File: config.mk
export PLATFORM = asap7
export DESIGN_NAME = conv_stream_tx
export DESIGN_NICKNAME = d
export VERILOG_FILES = /design/src/rtl/conv_stream_tx.sv
export SDC_FILE = /design/constraint.sdc
export NUM_CORES = 2
export LEC_CHECK = 0
export BUFFER_PORTS_ARGS = -buffer_cell BUFx2_ASAP7_75t_R
export CORE_MARGIN = 1
export CORE_UTILIZATION = 40
export CORNER = TC
export DETAILED_ROUTE_END_ITERATION = 10
export RECOVER_POWER = 25
export SLEW_MARGIN = 10
export SYNTH_ARGS = -nofsm -noshare
export SYNTH_HDL_FRONTEND = slang
export SYNTH_SLANG_ARGS = --single-unit
File: constraint.sdc
# times in ps, capacitances in fF
create_clock -name clk -period 580 [get_ports clk]
set_input_delay 29 -clock clk [delete_from_list [all_inputs] [get_ports clk]]
set_output_delay 29 -clock clk [all_outputs]
set_load 10 [all_outputs]
File: src/rtl/conv_stream_tx.sv
// rtl/conv_stream_tx.sv - host-side AXI-Stream job transmitter (W, bias, X) for the conv accelerator input
// Define CONV_TX_TLAST_EN to add the TX_TLAST output on the final X beat of each job.
module conv_stream_tx #(
  parameter int INW  = 18,
  parameter int R    = 9,
  parameter int C    = 8,
  parameter int MAXK = 5,
  localparam int K_BITS = $clog2(MAXK + 1)
) (
  input  logic                    clk,
  input  logic                    reset,
  input  logic                    load_we,
  input  logic                    load_sel,
  input  logic [$clog2(R*C)-1:0]  load_addr,
  input  logic [INW-1:0]          load_data,
  input  logic                    start,
  input  logic [K_BITS-1:0]       start_k,
  input  logic                    start_new_w,
  input  logic [INW-1:0]          start_bias,
  output logic                    busy,
  output logic                    done,
  output logic [INW-1:0]          TX_TDATA,
  output logic                    TX_TVALID,
  output logic [K_BITS:0]         TX_TUSER,
`ifdef CONV_TX_TLAST_EN
  output logic                    TX_TLAST,
`endif
  input  logic                    TX_TREADY
);

  localparam int XA    = $clog2(R*C);
  localparam int WA    = $clog2(MAXK*MAXK);
  localparam int KK_W  = 2*K_BITS;
  localparam int MINRC = (R < C) ? R : C;
  localparam logic [K_BITS-1:0] K_LIMIT = K_BITS'((MAXK < MINRC) ? MAXK : MINRC);
  localparam logic [XA-1:0]     X_LAST  = XA'(R*C - 1);
  localparam logic [WA-1:0]     W_LAST  = WA'(MAXK*MAXK - 1);

  typedef enum logic [2:0] {IDLE, SEND_W, SEND_B, SEND_X, FINISH} state_t;
  typedef enum logic [1:0] {SRC_W, SRC_B, SRC_X} src_t;

  state_t state, state_nx, seg;
  logic [K_BITS-1:0] k_r, cur_k;
  logic [INW-1:0]    bias_r;
  logic [WA-1:0]     w_cnt, w_cnt_nx, w_cur;
  logic [XA-1:0]     x_cnt, x_cnt_nx, x_cur;
  logic              x_all, x_all_nx;
  logic [KK_W-1:0]   kk_m1;

  logic [INW-1:0] x_mem [R*C];
  logic [INW-1:0] w_mem [MAXK*MAXK];
  logic [INW-1:0] x_q, w_q;
  logic           x_we, w_we;

  logic           start_ok, pop, room, issue, iss_last;
  src_t           iss_src, fl_src;
  logic           fl_vld;
  logic [2:0]     occ;

  // Two-entry output queue; e0 is the presented beat.
  logic [1:0]     cnt;
  logic [INW-1:0] e0_data, e1_data, land_data;
  logic           e0_w, e1_w, land_w;
  logic           e0_ld, e0_from_e1, e1_ld;

  assign TX_TVALID = (cnt != 2'd0);
  assign TX_TDATA  = e0_data;
  assign TX_TUSER  = {k_r, e0_w};

  assign x_we = load_we && !busy && !load_sel && (load_addr <= X_LAST);
  assign w_we = load_we && !busy && load_sel && (load_addr[WA-1:0] <= W_LAST);

  // Write-first forwarding lets a job accepted in the same cycle as a load see the new word.
  always_ff @(posedge clk) begin
    if (x_we) x_mem[load_addr] <= load_data;
    if (w_we) w_mem[load_addr[WA-1:0]] <= load_data;
    x_q <= (x_we && load_addr == x_cur) ? load_data : x_mem[x_cur];
    w_q <= (w_we && load_addr[WA-1:0] == w_cur) ? load_data : w_mem[w_cur];
  end

  always_comb begin
    start_ok = start && (state == IDLE) && (start_k != '0) && (start_k <= K_LIMIT);
    pop      = TX_TVALID && TX_TREADY;
    occ      = {1'b0, cnt} + {2'b00, fl_vld};
    room     = (occ - {2'b00, pop}) < 3'd2;
    cur_k    = (state == IDLE) ? start_k : k_r;
    kk_m1    = KK_W'(cur_k) * KK_W'(cur_k) - KK_W'(1);
    w_cur    = (state == IDLE) ? '0 : w_cnt;
    x_cur    = (state == IDLE) ? '0 : x_cnt;
    seg      = state;
    if (state == IDLE) seg = start_new_w ? SEND_W : SEND_X;

    state_nx = state;
    w_cnt_nx = w_cnt;
    x_cnt_nx = x_cnt;
    x_all_nx = x_all;
    issue    = 1'b0;
    iss_src  = SRC_X;
    iss_last = 1'b0;
    busy     = 1'b0;
    done     = 1'b0;

    case (state)
      IDLE: begin
        if (start_ok) begin
          state_nx = seg;
          w_cnt_nx = '0;
          x_cnt_nx = '0;
          x_all_nx = 1'b0;
          issue    = 1'b1;
        end
      end
      SEND_W, SEND_B: begin
        busy  = 1'b1;
        issue = room;
      end
      SEND_X: begin
        busy  = 1'b1;
        issue = room && !x_all;
        if (x_all && !fl_vld && cnt == 2'd1 && pop) state_nx = FINISH;
      end
      FINISH: begin
        done     = 1'b1;
        state_nx = IDLE;
      end
      default: state_nx = IDLE;
    endcase

    // Reads run ahead of the handshake; each issue advances the segment counters.
    if (issue) begin
      case (seg)
        SEND_W: begin
          iss_src = SRC_W;
          if (KK_W'(w_cur) == kk_m1) begin
            w_cnt_nx = '0;
            state_nx = SEND_B;
          end else begin
            w_cnt_nx = w_cur + WA'(1);
          end
        end
        SEND_B: begin
          iss_src  = SRC_B;
          state_nx = SEND_X;
        end
        default: begin
          iss_src  = SRC_X;
          iss_last = (x_cur == X_LAST);
          if (iss_last) begin
            x_cnt_nx = '0;
            x_all_nx = 1'b1;
          end else begin
            x_cnt_nx = x_cur + XA'(1);
          end
        end
      endcase
    end

    land_data  = (fl_src == SRC_B) ? bias_r : ((fl_src == SRC_W) ? w_q : x_q);
    land_w     = (fl_src != SRC_X);
    e0_from_e1 = pop && (cnt == 2'd2);
    e0_ld      = e0_from_e1 || (fl_vld && ((cnt == 2'd0) || (cnt == 2'd1 && pop)));
    e1_ld      = fl_vld && ((cnt == 2'd1 && !pop) || (cnt == 2'd2 && pop));
  end

  always_ff @(posedge clk) begin
    if (reset) begin
      state   <= IDLE;
      w_cnt   <= '0;
      x_cnt   <= '0;
      x_all   <= 1'b0;
      k_r     <= '0;
      bias_r  <= '0;
      fl_vld  <= 1'b0;
      fl_src  <= SRC_X;
      cnt     <= 2'd0;
      e0_data <= '0;
      e0_w    <= 1'b0;
      e1_data <= '0;
      e1_w    <= 1'b0;
    end else begin
      state  <= state_nx;
      w_cnt  <= w_cnt_nx;
      x_cnt  <= x_cnt_nx;
      x_all  <= x_all_nx;
      fl_vld <= issue;
      if (issue) fl_src <= iss_src;
      if (start_ok) begin
        k_r    <= start_k;
        bias_r <= start_bias;
      end
      if (e0_ld) begin
        e0_data <= e0_from_e1 ? e1_data : land_data;
        e0_w    <= e0_from_e1 ? e1_w : land_w;
      end
      if (e1_ld) begin
        e1_data <= land_data;
        e1_w    <= land_w;
      end
      cnt <= cnt + {1'b0, fl_vld} - {1'b0, pop};
    end
  end

`ifdef CONV_TX_TLAST_EN
  logic fl_last, e0_last, e1_last;

  always_ff @(posedge clk) begin
    if (reset) begin
      fl_last <= 1'b0;
      e0_last <= 1'b0;
      e1_last <= 1'b0;
    end else begin
      if (issue) fl_last <= iss_last;
      if (e0_ld) e0_last <= e0_from_e1 ? e1_last : fl_last;
      if (e1_ld) e1_last <= fl_last;
    end
  end

  assign TX_TLAST = TX_TVALID && e0_last;
`endif

endmodule
==> metrics.cfg <==
[run_status]
status = completed

[synthesis]
synth_comb_area_leader = compound AO/OA/AOI/OAI gates
synthCells = 9562
synth.most_common_cell = AO21x1
async_flop_share_pct = 0
yosys_most_used_dff = DFFHQNx1
ys_seq_elements = 1862
yosys-top-cells-area = DFFHQNx1 43%, AO21x1 14%, NOR2x1 12%, BUFx2 4.7%, OA211x2 4.0%
synth_common_cells = 2034 x AO21x1, 1862 x DFFHQNx1, 1703 x NOR2x1
synth-simple-area-share_pct = 19.5
synthesis.area_sq_mm = 0.00126
yosysSeqAreaShare_pct = 43.2
synth_adder_area_share_pct = 0.0104
synth_cell_types = 45
synth_compound_area_share_pct = 29.5
netlist.area_leader.share_pct = 43.2
synth_nets = 9615
synth_warnings = 1
yosysTopAreaCell = DFFHQNx1
synth_xor_area_share_pct = 0.191
avgSynthCellArea_sq_um = 0.131

[sta]
max_freq_mhz = 1850
max-slew-margin-rel_pct = 6.16
drv_slew = 0
setup_violations = 0
fin_skew_ps = 17.1
fin_tns_setup_ps = 0
hold_viol = 0
period_share_pct = 93.2
fin_crit_ps = 540
hold_slack_ps = 24.0
worstMarginPinSlew_ps = 300
rsz0062_at_grt = false

[floorplan]
die_w_um = 58.0
initial_core_util_pct = 40.1
rows = 207
io-pin-count = 78
die_h_um = 58.0
die_area_sq_mm = 0.00337
core_area_sq_mm = 0.00313

[route]
drcViolationCount = 0
wl_m2_mm = 12.7
post_drt_wl_per_cell_um = 3.47
wl_m3_mm = 17.0
via_per_inst = 8.79
ant_nets = 0
wl_m4_mm = 3.44
vias = 86600
drt_iter0_drc = 2316
first_pass_iters = 5
postRouteWirelength_mm = 34.2

[setup_path]
path_class = reg2reg
crit_required_ps = 692
reg2reg_depth = 7
startpoint_type = flop
endpoint_kind = flop
path_max_fanout = 47
arrival_ps = 653

[cts]
cts_resized = 0
path_clk_slew_ps = 17
tritoncts = done
clk_latency_ps = 130
clock-root-buffer = BUFx16f
clock_sinks = 1862
clockBufferDepth = 4
numCtsBuffers = 106
htreeDepth = 3

[finish]
layout.nets = 9197
area_growth_pct = 3.25
drive_gt1_share_pct = 21.6
diodes = 0

[flow_run]
cap_violations = 0

[place]
gp_congestion = 0.614
portBuffers = 77
dp_hpwl_mm = 20.6

[power]
power_density_mw_per_mm2 = 9290
leakage_nw = 1230
peakVddDrop_uv = 4290

[global_routing]
track_usage_pct = 11.7
grt_max_degree = 109
grt_pass1_wl_mm = 48.3
grt-ovfl-total = 0
grt_pass1_vias = 74100

[worst_hold_path]
hold_depth = 7
hp-class = in2reg

worst max-delay path, cell delays in order (launching register included):
cell and delay [ps]:
DFFHQNx1 101, AND3x1 76, BUFx3 80, OR2x2 123, AO211x2 62, AO21x1 29, OAI22x1 15, OA22x2 29
cell usage in the layout, fill, tap and decap left out, types with 33 or more instances in the layout:
cell and count:
AO21x1 2034, DFFHQNx1 1860, NOR2x1 1703, OA211x2 431, BUFx2 333, NAND2x1 332
INVx1 322, AND2x2 319, OA21x2 290, AO221x1 231, OR2x2 140, OR3x1 135
BUFx3 133, AND3x1 126, BUFx24 107, OAI21x1 101, AO22x1 88, AOI221x1 76
BUFx6f 57, AOI21x1 43, OAI22x1 43, AO32x1 38, AOI211x1 36, AOI22x1 34
OA33x2 33
cell type report:
type	instances	area, sq um
clock buffer	158	55.4
sequential	1862	543
timing repair buffer	521	45.3
fill	14300	1830
tap	623	18.2
multi-input combinational	6326	618
inverter	327	14.4
clock inverter	31	3.02
report_power, final:
part | leakage [nW] | total [W] | switching [W] | internal [W]
Sequential | 404 | 0.00542 | 0.000469 | 0.00495
Combinational | 737 | 0.00307 | 0.00161 | 0.00147
Clock | 92.1 | 0.00356 | 0.00141 | 0.00215
Total | 1230 | 0.0120 | 0.00349 | 0.00856
path summary, 6_finish.rpt:
path,start,end,slack [ps]
setup / recovery,state[0],x_q[8],40
hold / removal,start_bias[10],bias_r[10],24
setup reg to reg,state[0],x_q[8],40
hold reg to reg,x_mem[8][2],x_mem[8][2],56
layer usage:
metal  GRT usage (%)  vias up  share of wire, %
M1                 -    31900                 -
M2              27.0    48900                37
M3              24.8     5281                50
M4              2.71      510                10
M5              2.38       10               3.1
M6                 0        4            0.0058
M7                 0        -             0.018
stage by stage:
stage	cell area [sq um]	std cells	worst slack, ps	power [W]	util, %
2_1_floorplan	1260	9562	223	0.00815	-
3_3_place_gp	1220	9449	80.4	0.00852	39.1
3_5_place_dp	1220	9449	77.1	0.00854	39.1
4_1_cts	1300	9848	64.4	0.0120	41.5
5_1_grt	1300	9848	36.0	0.0123	41.4
6_report	1300	9848	39.6	0.0120	41.4
kinds of logic (layout without fill, tap and decap cells):
group / after synthesis / after routing
flops: 1862 / 1862
xor+xnor: 15 / 15
buf+inv: 1374 / 1037
fa+ha+maj: 1 / 1
simple gates: 2789 / 2789
compound gates: 3521 / 3521
state kept, by name (all words and copies together), names as in the netlist, 7 cells and up:
signal	flops
bias_r	18
x_q	18
w_q	18
TX_TDATA	18
x_mem	1296
e1_data	18
w_mem	450
x_cnt	7
timing repair:
action                     4_1_cts  5_1_grt
hold endpoints to repair       794        0
setup buffers                    0        0
setup endpoints to repair        0        0
hold buffers                   210        0
(Power assumes the default switching activity.)
